==> src/rtl/uart_pkg.sv <==
// Shared UART definitions: parity mode encodings and the parity check helper.
// Used by both the RX frame checker and the TX side.
package uart_pkg;

  localparam logic [1:0] PAR_NONE = 2'b00;
  localparam logic [1:0] PAR_EVEN = 2'b01;
  localparam logic [1:0] PAR_ODD  = 2'b10;
  localparam logic [1:0] PAR_MARK = 2'b11;

  // data_xor is the XOR-reduction of the data bits; par_bit is the received parity bit.
  function automatic logic parity_error(input logic [1:0] mode,
                                        input logic       data_xor,
                                        input logic       par_bit);
    logic p;
    p = data_xor ^ par_bit;
    case (mode)
      PAR_EVEN: parity_error = p;
      PAR_ODD:  parity_error = ~p;
      PAR_MARK: parity_error = ~par_bit;
      default:  parity_error = 1'b0;
    endcase
  endfunction

endpackage

==> src/rtl/uart_err_counter.sv <==
// Saturating event counter with synchronous clear; clear takes priority over increment.
module uart_err_counter #(
  parameter int ERR_CNT_W = 8
) (
  input  logic                 clk,
  input  logic                 reset,
  input  logic                 inc,
  input  logic                 clr,
  output logic [ERR_CNT_W-1:0] cnt
);

  always_ff @(posedge clk or posedge reset) begin
    if (reset) begin
      cnt <= '0;
    end else if (clr) begin
      cnt <= '0;
    end else if (inc && (cnt != {ERR_CNT_W{1'b1}})) begin
      cnt <= cnt + ERR_CNT_W'(1);
    end
  end

endmodule

==> src/rtl/uart_rx_frame_check.sv <==
// RX frame checker: two-entry buffer (capture A, output B) with parity/stop checks,
// valid/ready delivery, overrun detection and saturating error counters.
module uart_rx_frame_check
  import uart_pkg::*;
#(
  parameter int DATA_W      = 8,
  parameter int ERR_CNT_W   = 8,
  parameter bit DROP_ON_ERR = 1'b0
) (
  input  logic                 clk,
  input  logic                 reset,
  input  logic [1:0]           parity_mode,
  input  logic                 two_stop,
  input  logic                 frame_load,
  input  logic [DATA_W-1:0]    data_sipo,
  input  logic                 parity_in,
  input  logic [1:0]           stop_in,
  output logic [DATA_W-1:0]    data_out,
  output logic                 data_valid,
  input  logic                 data_ready,
  output logic                 parity_err,
  output logic                 frame_err,
  output logic                 overrun,
  input  logic                 clr_cnt,
  output logic [ERR_CNT_W-1:0] parity_cnt,
  output logic [ERR_CNT_W-1:0] frame_cnt,
  output logic [ERR_CNT_W-1:0] overrun_cnt
);

  logic              a_valid;
  logic [DATA_W-1:0] a_data;
  logic              a_par;
  logic [1:0]        a_stop;
  logic [1:0]        a_mode;
  logic              a_two;

  logic              move;
  logic              a_load;
  logic              drop;
  logic              chk_perr;
  logic              chk_ferr;
  logic [DATA_W-1:0] chk_data;

  assign move   = a_valid & (~data_valid | data_ready);
  // A load in the same cycle A drains into B is accepted, not an overrun.
  assign a_load = frame_load & (~a_valid | move);
  assign drop   = frame_load & a_valid & ~move;

  // Checks use the mode latched with the frame, never the live mode inputs.
  assign chk_perr = parity_error(a_mode, ^a_data, a_par);
  assign chk_ferr = ~a_stop[0] | (a_two & ~a_stop[1]);
  assign chk_data = (DROP_ON_ERR && (chk_perr || chk_ferr)) ? '0 : a_data;

  always_ff @(posedge clk or posedge reset) begin
    if (reset) begin
      a_valid <= 1'b0;
      a_data  <= '0;
      a_par   <= 1'b0;
      a_stop  <= 2'b00;
      a_mode  <= PAR_NONE;
      a_two   <= 1'b0;
    end else if (a_load) begin
      a_valid <= 1'b1;
      a_data  <= data_sipo;
      a_par   <= parity_in;
      a_stop  <= stop_in;
      a_mode  <= parity_mode;
      a_two   <= two_stop;
    end else if (move) begin
      a_valid <= 1'b0;
    end
  end

  always_ff @(posedge clk or posedge reset) begin
    if (reset) begin
      data_valid <= 1'b0;
      data_out   <= '0;
      parity_err <= 1'b0;
      frame_err  <= 1'b0;
    end else if (move) begin
      data_valid <= 1'b1;
      data_out   <= chk_data;
      parity_err <= chk_perr;
      frame_err  <= chk_ferr;
    end else if (data_ready) begin
      data_valid <= 1'b0;
    end
  end

  always_ff @(posedge clk or posedge reset) begin
    if (reset) begin
      overrun <= 1'b0;
    end else begin
      overrun <= drop;
    end
  end

  uart_err_counter #(.ERR_CNT_W(ERR_CNT_W)) u_parity_cnt (
    .clk   (clk),
    .reset (reset),
    .inc   (move & chk_perr),
    .clr   (clr_cnt),
    .cnt   (parity_cnt)
  );

  uart_err_counter #(.ERR_CNT_W(ERR_CNT_W)) u_frame_cnt (
    .clk   (clk),
    .reset (reset),
    .inc   (move & chk_ferr),
    .clr   (clr_cnt),
    .cnt   (frame_cnt)
  );

  uart_err_counter #(.ERR_CNT_W(ERR_CNT_W)) u_overrun_cnt (
    .clk   (clk),
    .reset (reset),
    .inc   (drop),
    .clr   (clr_cnt),
    .cnt   (overrun_cnt)
  );

endmodule

==> config.mk <==
export PLATFORM = asap7
export DESIGN_NAME = uart_rx_frame_check
export DESIGN_NICKNAME = d
export VERILOG_FILES = /design/src/rtl/uart_pkg.sv /design/src/rtl/uart_err_counter.sv /design/src/rtl/uart_rx_frame_check.sv
export SDC_FILE = /design/constraint.sdc
export NUM_CORES = 1
export LEC_CHECK = 0
export BUFFER_PORTS_ARGS = -buffer_cell BUFx4_ASAP7_75t_R
export CAP_MARGIN = 20
export CORE_MARGIN = 0.75
export CORE_UTILIZATION = 55
export CORNER = BC
export DETAILED_ROUTE_END_ITERATION = 12
export GPL_ROUTABILITY_DRIVEN = 0
export GPL_TIMING_DRIVEN = 0
export PLACE_DENSITY = 0.91
export RECOVER_POWER = 50
export SLEW_MARGIN = 10
export SYNTH_ARGS = -nofsm -noshare
export SYNTH_HDL_FRONTEND = slang
export SYNTH_HIERARCHICAL = 1
export SYNTH_MINIMUM_KEEP_SIZE = 0
export SYNTH_SLANG_ARGS = --single-unit
==> constraint.sdc <==
# times in ps, capacitances in fF
create_clock -name clk -period 320 [get_ports clk]
set_input_delay 16 -clock clk [delete_from_list [all_inputs] [get_ports clk]]
set_output_delay 16 -clock clk [all_outputs]
set_load 1 [all_outputs]
---- Word-level counts from Yosys, hierarchy flattened ----
Cells that the tools add are included.
cells by class
  multiplexer cells ....................... 11
  magnitude comparators ................... 0
  reduce and logical (&&, ||, !) cells .... 9
  shift operators ......................... 0
  equal/unequal tests ..................... 6
  bitwise gates (word level) .............. 18
  add/sub/neg operators ................... 3
  divide/modulo/power cells ............... 0
  multipliers ............................. 0
operators by type and width
  kind                                                  count
  2-to-1 mux 8 bit                                      6
  adder 8 x 1 -> 8 bit (second input constant)          3
  inequality test 8 bit (second input constant)         3
  nonzero test 2 bit                                    5
  parity 8 bit                                          1
  AND 1 bit                                             7
  NOT 1 bit                                             7
  equality test 2 bit (second input constant)           2
  2-to-1 mux 1 bit                                      4
  logical AND 1 bit                                     3
  bitwise OR 1 bit                                      3
  one-hot mux 1 bit (3 select lines)                    1
  equality test 2 x 1 -> 1 bit (second input constant)  1
  XOR 1 bit                                             1
word-level totals
  output and inout bits ................... 36
  bits in read-only memories .............. 0
  logic and storage cells ................. 61
  register bits after elaboration ......... 51
  memory bits (writable) .................. 0
  memories kept ........................... 0
  latch bits .............................. 0

---- Logic depth before layout (Yosys ltp) ----
Gate-level depths: netlist of run 1.
  depth after elaboration ................. 8
  depth in mapped cells ................... 10
  mapped depth without buffers ............ 9

---- Modules after synthesis ----
The synthesis of run 1 kept the hierarchy.
by module, submodules not included
  module               seq. area each (sq um)  times used  area an instance (sq um)  cells an instance
  uart_rx_frame_check  10.235                  1           18.896                    122
  uart_err_counter     3.033                   3           6.255                     46

---- Worst setup path before layout of run 1 ----
OpenSTA, ideal clock, no wires.
  kind .................................... register to register
  start point ............................. register a_data[2]
  end point ............................... register u_parity_cnt.cnt[6]
  library setup time ...................... 5.9 ps
  cell stages (with the launch flop) ...... 10
  path buffers ............................ 0
  arrival time ............................ 242.3 ps
  period minus slack after synthesis ...... 248.2 ps
  data required time ...................... 314.1 ps
  slack ................................... 71.8 ps
  cells stage by stage .................... DFFASRHQNx1 -> XNOR2x1 -> XNOR2x2 -> XNOR2x1 -> AO21x2 -> NAND2x1 -> INVx1 -> OR2x6 -> OR5x1 -> OA211x2
between the ends
  longest elaborated chain between the ends .. 7
ends and longest elaborated chain
  item                                   RTL line                    text
  start, declared                        uart_rx_frame_check.sv:31   logic [DATA_W-1:0] a_data;
  start signal, assigned                 uart_rx_frame_check.sv:64   a_data <= data_sipo;
  parity 8 bit *                         uart_rx_frame_check.sv:50   assign chk_perr = parity_error(a_mode, ^a_data, a_par);
  XOR 1 bit *                            uart_pkg.sv:15              p = data_xor ^ par_bit;
  NOT 1 bit                              uart_pkg.sv:18              PAR_ODD: parity_error = ~p;
  one-hot mux 1 bit (3 select lines) *   uart_pkg.sv:16              case (mode)
  AND 1 bit *                            uart_rx_frame_check.sv:101  .inc (move & chk_perr),
  logical AND 1 bit *                    uart_err_counter.sv:17      end else if (inc && (cnt != {ERR_CNT_W{1'b1}})) begin
  nonzero test 2 bit (no source line) *  n/a
  end signal, assigned                   uart_err_counter.sv:18      cnt <= cnt + ERR_CNT_W'(1);
  end, declared                          uart_err_counter.sv:9       output logic [ERR_CNT_W-1:0] cnt
Every way passes the cells marked *; elsewhere a longest branch is shown, timed or not.
A chain may end at the register's enable or synchronous reset.

---- Final worst setup path of run 1 ----
Same ends and word-level chain as after synthesis.

==> results of run 1 <==
## sequential cells by signal, indices dropped and copies added, names as in the netlist
register and count:
data_valid 1, u_parity_cnt/cnt 8, frame_err 1, a_stop 2, a_mode 2, u_frame_cnt/cnt 8
parity_err 1, a_par 1, data_out 8, a_valid 1, a_two 1, u_overrun_cnt/cnt 8
overrun 1, a_data 8
## stage by stage
stage                     instance area [um^2]  power, mW  util (%)  hold WS, ps  worst slack (ps)
after floorplan                           39.7      0.351         -         10.0              71.8
after global placement                    47.0      0.397      70.2         31.7              63.4
after global routing                      49.3      0.538      73.6       0.0406              48.0
after CTS                                 49.2      0.522      73.5         1.22              57.0
after detailed placement                  47.0      0.399      70.2         32.0              62.0
final                                     49.3      0.521      73.6         2.97              56.0
## where the power goes
| part | switching, mW | internal [mW] | total (mW) | leakage, nW |
|---|---|---|---|---|
| sequential | 0.0195 | 0.207 | 0.227 | 5.70 |
| clock | 0.0710 | 0.0504 | 0.121 | 0.533 |
| combinational | 0.0804 | 0.0927 | 0.173 | 19.3 |
## cells by family (layout without fill, tap and decap cells)
| group | after synthesis | count (layout) |
|---|---|---|
| XOR/XNOR | 7 | 7 |
| buffers and inverters | 58 | 141 |
| flip-flops | 51 | 51 |
| AO/OA/AOI/OAI | 61 | 61 |
| AND/OR/NAND/NOR | 79 | 79 |
| other | 4 | 51 |
## timing repair
item	4_1_cts	5_1_grt
resized for setup	0	0
hold endpoints to repair	42	1
hold buffers	20	1
## worst max-delay path by stage
stage,from,endpoint,slack (ps)
floorplan,a_data[2]$_DFFE_PP0P_,u_parity_cnt/cnt[6]$_DFFE_PP0P_,72
global placement,a_data[2]$_DFFE_PP0P_,u_parity_cnt/cnt[6]$_DFFE_PP0P_,63
detailed placement,a_data[6]$_DFFE_PP0P_,u_parity_cnt/cnt[6]$_DFFE_PP0P_,62
CTS,a_data[6]$_DFFE_PP0P_,u_parity_cnt/cnt[6]$_DFFE_PP0P_,57
global route,a_data[2]$_DFFE_PP0P_,u_parity_cnt/cnt[6]$_DFFE_PP0P_,48
finish,a_data[2]$_DFFE_PP0P_,u_parity_cnt/cnt[6]$_DFFE_PP0P_,56
## per-layer routing
| metal | GRT usage (%) | routed length, um | vias up |
|---|---|---|---|
| M6 | 0 | 0 | 0 |
| M3 | 18.7 | 354 | 172 |
| M7 | 0 | 0 | - |
| M2 | 18.5 | 235 | 1541 |
| M1 | - | - | 1062 |
| M5 | 2.28 | 21 | 0 |
| M4 | 2.85 | 52 | 37 |
## worst register-to-register path, delay by kind of cell (launching register included)
family | cells | stage delay [ps]
XOR/XNOR | 3 | 69
flip-flops | 1 | 58
AND/OR/NAND/NOR | 3 | 74
buffers and inverters | 1 | 11
AO/OA/AOI/OAI | 2 | 49
## synthesized netlist by cell type
| library cell | n |
|---|---|
| OR3x2 | 1 |
| BUFx3 | 3 |
| INVx1 | 51 |
| NAND2x1 | 23 |
| OR4x2 | 3 |
| NOR2x1 | 1 |
| NOR2x2 | 1 |
| DFFASRHQNx1 | 51 |
| AOI21x1 | 3 |
| NAND3x1 | 1 |
| OR5x1 | 3 |
| AO21x1 | 12 |
| AND4x1 | 1 |
| OR2x6 | 3 |
| AND5x1 | 3 |
| XNOR2x1 | 5 |
| BUFx2 | 4 |
| AO21x2 | 1 |
| OR2x2 | 3 |
| TIEHIx1 | 4 |
| NAND2x2 | 1 |
| AND2x2 | 1 |
| OR3x1 | 7 |
| XNOR2x2 | 2 |
| OA21x2 | 29 |
| OR4x1 | 13 |
| OA211x2 | 9 |
| OAI21x1 | 7 |
| AND3x1 | 14 |
## layout make-up
class,count,area (um^2),area share (%)
Clock buffer,8,0.744,1.51
Buffer,7,0.554,1.12
Inverter,51,2.23,4.53
Sequential cell,51,19.3,39.3
Multi-Input combinational cell,147,15.4,31.2
Tap cell,60,1.75,3.55
Timing Repair Buffer,75,7.04,14.3
Tie cell,51,2.23,4.53
==> results.py, run 1 <==
metrics = {
    "synthesis": {
        "ys_seq_area_share_pct": 51.3,
        "synthAdderAreaFrac_pct": 0,
        "synth_compound_area_share_pct": 16.8,
        "yosys.area.top_type": "DFFASRHQNx1",
        "ys_ff_latch": 51,
        "synth.area.top_cells": "DFFASRHQNx1 51%, OA21x2 7.9%, INVx1 5.9%, NAND2x1 5.3%, OR4x1 3.5%",
        "synth_comb_area_leader": "simple AND/OR/NAND/NOR gates",
        "yosys_warnings": 35,
        "synth-xor-area-share_pct": 3.17,
        "synth_top_area_share_pct": 51.3,
        "syn-cell-area_um2": 37.7,
        "avgSynthCellArea_um2": 0.145,
        "synth_cells": 260,
        "yosys.area_share.simple_pct": 20.8,
        "ys_types": 29,
    },
    "floorplanning": {
        "fp.dieArea_um2": 95.5,
        "start_util_pct": 56.3,
        "num_rows": 30,
        "boundaryPins": 55,
        "fp.dieH_um": 9.77,
        "core_area_um2": 66.9,
        "fp.dieW_um": 9.77,
    },
    "worst_setup_path": {
        "path_cells": "XNOR2x1, XNOR2x2, XNOR2x1, AO21x2, NAND2x1, INVx1, OR2x6, OR5x1, OA211x2",
        "crit_family": "simple AND/OR/NAND/NOR gates",
        "path_class": "reg2reg",
        "worst_path_largest_cell_delay_ps": 58,
        "reg2reg_depth": 9,
        "critPathSlowestCell": "DFFASRHQNx1",
        "crit_buf_inv": 1,
        "rr_startpoint": "a_data[2]$_DFFE_PP0P_",
        "cp_max_fo": 5,
        "crit-reg2reg-capture": "u_parity_cnt/cnt[6]$_DFFE_PP0P_",
        "end_kind": "register",
        "cp.required_ps": 358,
        "critical_path_arrival_ps": 302,
        "cp_common_cell": "XNOR2x1",
        "cp_num_cells": 9,
        "cp-start-kind": "register",
        "rrSetupSlack_ps": 56,
    },
    "global_routing": {
        "grt_pass1_vias": 2615,
        "grt_pass1_wl_um": 1130,
        "grt_start_max_net_pins": 28,
        "grt_usage_pct": 8.70,
        "overflow": 0,
    },
    "worst_hold_path": {
        "hp-class": "in2reg",
        "worstHoldStart": "data_sipo[5]",
        "hold_depth": 3,
        "hold_end": "a_data[5]$_DFFE_PP0P_",
    },
    "timing": {
        "hold_violations": 0,
        "rsz0062_at_grt": "false",
        "finalMaxSlewViolations": 0,
        "slew_headroom_pct": 49.3,
        "post-route-period-util_pct": 82.5,
        "finalSetupTns_ps": 0,
        "fmax_mhz": 3790,
        "fin_skew_ps": 4.05,
        "tightest_slew_ps": 162,
        "setup_viol": 0,
        "fin_crit_ps": 264,
    },
    "final_layout": {
        "layout_commonest_cell": "BUFx4",
        "fin_nets": 408,
        "stdcell_count": 450,
        "layout.cells.most_common_list": "54 x BUFx4, 51 x INVx1, 51 x DFFASRHQNx1, 51 x TIEHIx1, 32 x BUFx2",
        "diodes": 0,
        "synthToLayoutAreaGrowth_pct": 30.8,
        "fillers": 313,
        "drive_above_1_share_pct": 36.9,
    },
    "detailed_routing": {
        "drt_pass1_iterations": 3,
        "routedWlPerCell_um": 1.48,
        "drc": 0,
        "ant_nets": 0,
        "drt-total-wl_um": 665,
        "num_vias": 2812,
        "vias_per_cell": 6.25,
        "drt_iter0_markers": 67,
    },
    "clock_network": {
        "root_buffer": "BUFx2",
        "cts.sinks": 51,
        "numCtsBuffers": 5,
        "cts.reportedPaths.clkPinSlew_ps": 31,
        "h-tree-depth": 2,
        "insertion_delay_ps": 40,
        "cts_tree": "built",
        "cts_buffer_depth": 2,
        "postCtsSetupRepairBufs": 0,
    },
    "job": {
        "maxCapViolations": 0,
    },
    "place": {
        "portBuffers": 54,
        "hpwl_um": 492,
        "dp_cells": 421,
    },
    "pwr": {
        "power.density_nw_per_um2": 10600,
        "p_leak_nw": 25.6,
        "ir_drop_v": 0.00297,
    },
    "run_status": {
        "status": "completed",
    },
}
(Power assumes the default switching activity.)
==> run 2: changes to the inputs <==
==> constraint.sdc (replaced) <==
# times in ps, capacitances in fF
create_clock -name clk -period 260 [get_ports clk]
set_input_delay 13 -clock clk [delete_from_list [all_inputs] [get_ports clk]]
set_output_delay 13 -clock clk [all_outputs]
set_load 1 [all_outputs]
==> results.py, run 2 (synthesis gave the netlist of run 1 again) <==
metrics = {
    "run_status": {
        "status": "completed",
    },
    "floorplanning": {
        "start_util_pct": 56.3,
        "core_area_um2": 66.9,
        "boundaryPins": 55,
        "fp.dieArea_um2": 95.5,
        "fp.dieH_um": 9.77,
        "fp.dieW_um": 9.77,
        "num_rows": 30,
    },
    "timing": {
        "post-route-period-util_pct": 96.8,
        "fin_crit_ps": 252,
        "slew_headroom_pct": 49.2,
        "fmax_mhz": 3970,
        "setup_viol": 0,
        "hold_violations": 0,
        "fin_skew_ps": 4.38,
        "hold_slack_ps": 3.19,
        "finalMaxSlewViolations": 0,
        "tightest_slew_ps": 163,
    },
    "worst_setup_path": {
        "crit_family": "simple AND/OR/NAND/NOR gates",
        "path_cells": "XNOR2x1, XNOR2x2, XNOR2x1, AO21x2, NAND2x2, INVx1, OR2x6, OR5x1, OA211x2",
        "path_class": "reg2reg",
        "reg2reg_depth": 9,
        "rr_startpoint": "a_data[7]$_DFFE_PP0P_",
        "cp_max_fo": 5,
        "cp_common_cell": "XNOR2x1",
        "cp-start-kind": "register",
        "critPathSlowestCell": "DFFASRHQNx1",
        "worst_path_largest_cell_delay_ps": 56,
        "end_kind": "register",
        "cp.required_ps": 298,
        "critical_path_arrival_ps": 290,
        "crit-reg2reg-capture": "u_parity_cnt/cnt[6]$_DFFE_PP0P_",
        "crit_buf_inv": 1,
        "rrSetupSlack_ps": 8,
    },
    "place": {
        "hpwl_um": 492,
        "portBuffers": 54,
        "dpl-instance-area_um2": 47.0,
        "dp_cells": 421,
    },
    "global_routing": {
        "grt_pass1_vias": 2766,
        "grt_pass1_wl_um": 1190,
        "overflow": 0,
        "grt_usage_pct": 9.28,
        "grt_start_max_net_pins": 28,
    },
    "final_layout": {
        "fin_area_um2": 51.1,
        "fillers": 283,
        "layout_commonest_cell": "BUFx4",
        "drive_above_1_share_pct": 40.7,
        "final_util_pct": 76.4,
        "stdcell_count": 473,
        "synthToLayoutAreaGrowth_pct": 35.8,
        "fin_nets": 431,
        "layout.cells.most_common_list": "54 x BUFx4, 51 x INVx1, 51 x DFFASRHQNx1, 51 x TIEHIx1, 45 x BUFx2",
        "diodes": 0,
    },
    "detailed_routing": {
        "ant_nets": 0,
        "drt_iter0_markers": 83,
        "drt-total-wl_um": 755,
        "routedWlPerCell_um": 1.60,
        "drt_pass1_iterations": 3,
        "vias_per_cell": 6.42,
        "num_vias": 3035,
        "drc": 0,
    },
    "pwr": {
        "sw_frac_of_total_pct": 33.0,
        "seqPwrFrac_pct": 41.6,
        "pwr-share-clk_pct": 22.6,
        "p_switching_uw": 219,
        "power.internal_uw": 445,
        "p_leak_nw": 26.8,
        "total_power_uw": 664,
        "pwr-share-comb_pct": 35.8,
        "power.density_nw_per_um2": 13000,
        "ir_drop_v": 0.00387,
    },
    "clock_network": {
        "numCtsBuffers": 5,
        "cts_buffer_depth": 2,
        "cts_tree": "built",
        "insertion_delay_ps": 42,
        "cts.reportedPaths.clkPinSlew_ps": 32,
        "h-tree-depth": 2,
        "root_buffer": "BUFx2",
        "cts.sinks": 51,
    },
    "worst_hold_path": {
        "hold_end": "a_mode[0]$_DFFE_PP0P_",
        "hp-class": "in2reg",
        "worstHoldStart": "parity_mode[0]",
        "hold_depth": 3,
    },
    "job": {
        "maxCapViolations": 0,
    },
}
-- run 2: worst max path at each step --
stage | from | to | depth (start not counted)
after floorplan | a_data[2]$_DFFE_PP0P_ | u_parity_cnt/cnt[6]$_DFFE_PP0P_ | 9
after global placement | a_data[2]$_DFFE_PP0P_ | u_parity_cnt/cnt[6]$_DFFE_PP0P_ | 9
after detailed placement | a_data[6]$_DFFE_PP0P_ | u_parity_cnt/cnt[6]$_DFFE_PP0P_ | 9
after CTS | a_data[5]$_DFFE_PP0P_ | u_parity_cnt/cnt[6]$_DFFE_PP0P_ | 9
after global routing | data_valid$_DFFE_PP0P_ | u_parity_cnt/cnt[6]$_DFFE_PP0P_ | 10
final | a_data[7]$_DFFE_PP0P_ | u_parity_cnt/cnt[6]$_DFFE_PP0P_ | 9
-- run 2: through the flow --
| stage | TNS [ps] | setup slack (ps) |
|---|---|---|
| after floorplan | 0 | 11.8 |
| after global placement | 0 | 3.45 |
| after detailed placement | 0 | 1.97 |
| after CTS | 0 | 0.589 |
| after global routing | -0.417 | -0.417 |
| final | 0 | 8.33 |
-- run 2: per-layer routing --
| metal | global-route usage [%] | routed length [um] | part of all wire [%] |
|---|---|---|---|
| M2 | 19.0 | 236 | 31 |
| M3 | 20.7 | 415 | 55 |
| M4 | 2.94 | 81 | 11 |
| M5 | 2.37 | 21 | 2.8 |
| M6 | 0 | 0 | 0 |
| M7 | 0 | 0 | 0 |
-- run 2: cell type report --
type / instances / area, um^2 / area share [%]
tie cells: 51 / 2.23 / 4.36
plain buffers: 7 / 0.554 / 1.08
repair buffers: 98 / 8.86 / 17.3
flip-flops and latches: 51 / 19.3 / 37.8
well taps: 60 / 1.75 / 3.42
multi-input cells: 147 / 15.4 / 30.2
clock buffers: 8 / 0.744 / 1.45
inverters: 51 / 2.23 / 4.36
-- run 2: worst min-delay path, delay by kind of cell --
kind / cells / cell delay, ps
buffers and inverters: 2 / 28
AOI/OAI and AO/OA: 1 / 16
-- run 2: power by group through the flow --
stage | registers [mW] | clock network, mW | logic (mW)
after floorplan | 0.283 | 0 | 0.149
after global placement | 0.285 | 0 | 0.203
after detailed placement | 0.286 | 0 | 0.206
after CTS | 0.276 | 0.150 | 0.225
after global routing | 0.278 | 0.160 | 0.247
final | 0.276 | 0.150 | 0.237
-- run 2: repair_timing --
item	4_1_cts	5_1_grt
gates resized for setup	0	1
setup buffers	5	5
endpoints found under the setup margin	1	2
hold endpoints to repair	44	3
hold buffers	31	3
==> run 3: changes to the inputs <==
--- a/config.mk
+++ b/config.mk
@@ -7,13 +7,15 @@
 export LEC_CHECK = 0
 export BUFFER_PORTS_ARGS = -buffer_cell BUFx4_ASAP7_75t_R
 export CAP_MARGIN = 20
-export CORE_MARGIN = 0.75
-export CORE_UTILIZATION = 55
+export CELL_PAD_IN_SITES_DETAIL_PLACEMENT = 0
+export CELL_PAD_IN_SITES_GLOBAL_PLACEMENT = 1
+export CORE_MARGIN = 1.2
+export CORE_UTILIZATION = 45
 export CORNER = BC
 export DETAILED_ROUTE_END_ITERATION = 12
 export GPL_ROUTABILITY_DRIVEN = 0
 export GPL_TIMING_DRIVEN = 0
-export PLACE_DENSITY = 0.91
+export PLACE_DENSITY = 0.93
 export RECOVER_POWER = 50
 export SLEW_MARGIN = 10
 export SYNTH_ARGS = -nofsm -noshare
==> results.py, run 3 (synthesis gave the netlist of run 1 again) <==
metrics = {
    "floorplanning": {
        "fp.dieArea_um2": 133,
        "boundaryPins": 55,
        "fp.dieH_um": 11.5,
        "fp.dieW_um": 11.5,
        "start_util_pct": 46.6,
        "core_area_um2": 80.8,
        "num_rows": 33,
    },
    "worst_setup_path": {
        "cp-start-kind": "register",
        "end_kind": "register",
        "cp.required_ps": 300,
        "critical_path_arrival_ps": 289,
        "path_class": "reg2reg",
        "cp_max_fo": 5,
    },
    "final_layout": {
        "synthToLayoutAreaGrowth_pct": 37.0,
        "fin_nets": 434,
        "drive_above_1_share_pct": 41.0,
        "final_util_pct": 63.8,
        "multi_input_area_um2": 15.4,
        "diodes": 0,
        "seq_area_um2": 19.3,
        "fillers": 421,
        "layout.cells.most_common_list": "54 x BUFx4, 51 x INVx1, 51 x DFFASRHQNx1, 51 x TIEHIx1, 44 x BUFx2",
        "layout_commonest_cell": "BUFx4",
    },
    "timing": {
        "fin_skew_ps": 3.87,
        "tightest_slew_ps": 160,
        "rsz0062_at_grt": "false",
        "slew_headroom_pct": 50.1,
        "hold_violations": 0,
        "fin_crit_ps": 249,
        "setup_viol": 0,
        "finalSetupTns_ps": 0,
        "post-route-period-util_pct": 95.9,
        "fmax_mhz": 4010,
        "finalMaxSlewViolations": 0,
    },
    "global_routing": {
        "overflow": 0,
        "grt_pass1_vias": 2716,
        "grt_usage_pct": 6.54,
        "grt_pass1_wl_um": 1180,
        "grt_start_max_net_pins": 28,
    },
    "detailed_routing": {
        "drc": 0,
        "routedWlPerCell_um": 1.50,
        "num_vias": 2844,
        "ant_nets": 0,
        "drt_iter0_markers": 89,
        "drt_pass1_iterations": 3,
        "vias_per_cell": 5.91,
        "drt-total-wl_um": 721,
    },
    "clock_network": {
        "root_buffer": "BUFx2",
        "cts_buffer_depth": 2,
        "cts.reportedPaths.clkPinSlew_ps": 32,
        "insertion_delay_ps": 41,
        "cts_tree": "built",
        "h-tree-depth": 2,
        "numCtsBuffers": 5,
        "cts.sinks": 51,
    },
    "place": {
        "hpwl_um": 530,
        "portBuffers": 54,
    },
    "pwr": {
        "power.density_nw_per_um2": 13000,
        "p_leak_nw": 27.1,
        "ir_drop_v": 0.00385,
    },
    "run_status": {
        "status": "completed",
    },
    "worst_hold_path": {
        "hp-class": "in2reg",
    },
    "job": {
        "maxCapViolations": 0,
    },
}
-- run 3: cell types whose count changed in the layout (fill, tap and decap cells not counted) --
cell,before,now
BUFx2,45,44
BUFx3,13,15
BUFx8,0,1
-- run 3: repair_timing --
item / CTS / global route
setup endpoints to repair: 1 / 1
resized for setup: 0 / 1
setup buffers: 4 / 8
hold buffers: 33 / 2
endpoints found under the hold margin: 44 / 2
-- run 3: path summary, 6_finish.rpt --
kind / end / cells after the start / startpoint / slack (ps)
max in group asynchronous: a_data[0]$_DFFE_PP0P_ / 3 / reset / 207
worst max register to register: u_parity_cnt/cnt[6]$_DFFE_PP0P_ / 9 / data_valid$_DFFE_PP0P_ / 11
worst min-delay path: u_overrun_cnt/cnt[7]$_DFFE_PP0P_ / 4 / clr_cnt / 8
worst min register to register: u_overrun_cnt/cnt[7]$_DFFE_PP0P_ / 1 / u_overrun_cnt/cnt[7]$_DFFE_PP0P_ / 44
worst max-delay path: u_parity_cnt/cnt[6]$_DFFE_PP0P_ / 9 / data_valid$_DFFE_PP0P_ / 11
min in group asynchronous: u_overrun_cnt/cnt[4]$_DFFE_PP0P_ / 4 / reset / 10
-- run 3: where the power goes --
part	total (mW)	internal [mW]	switching, mW	leakage (nW)
clock network	0.160	0.0699	0.0899	0.598
logic	0.237	0.129	0.107	20.8
registers	0.276	0.255	0.0211	5.70
-- run 3: routing by layer --
metal  track usage, %  wire length, um
M2               13.7              256
M5               2.47               34
M6                  0                0
M4               1.51               54
M7                  0                0
M3               14.1              375
-- run 3: critical path, cell delays in order (launching register included) --
cell         delay (ps)
DFFASRHQNx1          55
NOR2x2               17
OR2x2                24
OR4x1                27
AO21x2               22
NAND2x2              15
INVx1                 9
OR2x6                20
OR5x1                31
OA211x2              26
-- run 3: final cells by class --
type,instances,area share [%]
Timing Repair Buffer,101,17.7
Clock buffer,7,1.50
Inverter,51,4.32
Buffer,7,1.07
Tap cell,66,3.73
Multi-Input combinational cell,147,29.9
Tie cell,51,4.32
Sequential cell,51,37.5
-- run 3: metrics by stage --
stage / std cells / hold WS (ps) / instance area [um^2] / power, mW / worst slack (ps)
detailed placement: 427 / 29.0 / 47.2 / 0.492 / 1.40
CTS: 471 / 0.253 / 50.7 / 0.662 / 1.24
finish: 481 / 8.34 / 51.6 / 0.672 / 10.7
global placement: 427 / 28.4 / 47.2 / 0.490 / 2.97
global route: 481 / 6.33 / 51.6 / 0.695 / 5.93
floorplan: 307 / 7.03 / 39.7 / 0.432 / 11.8
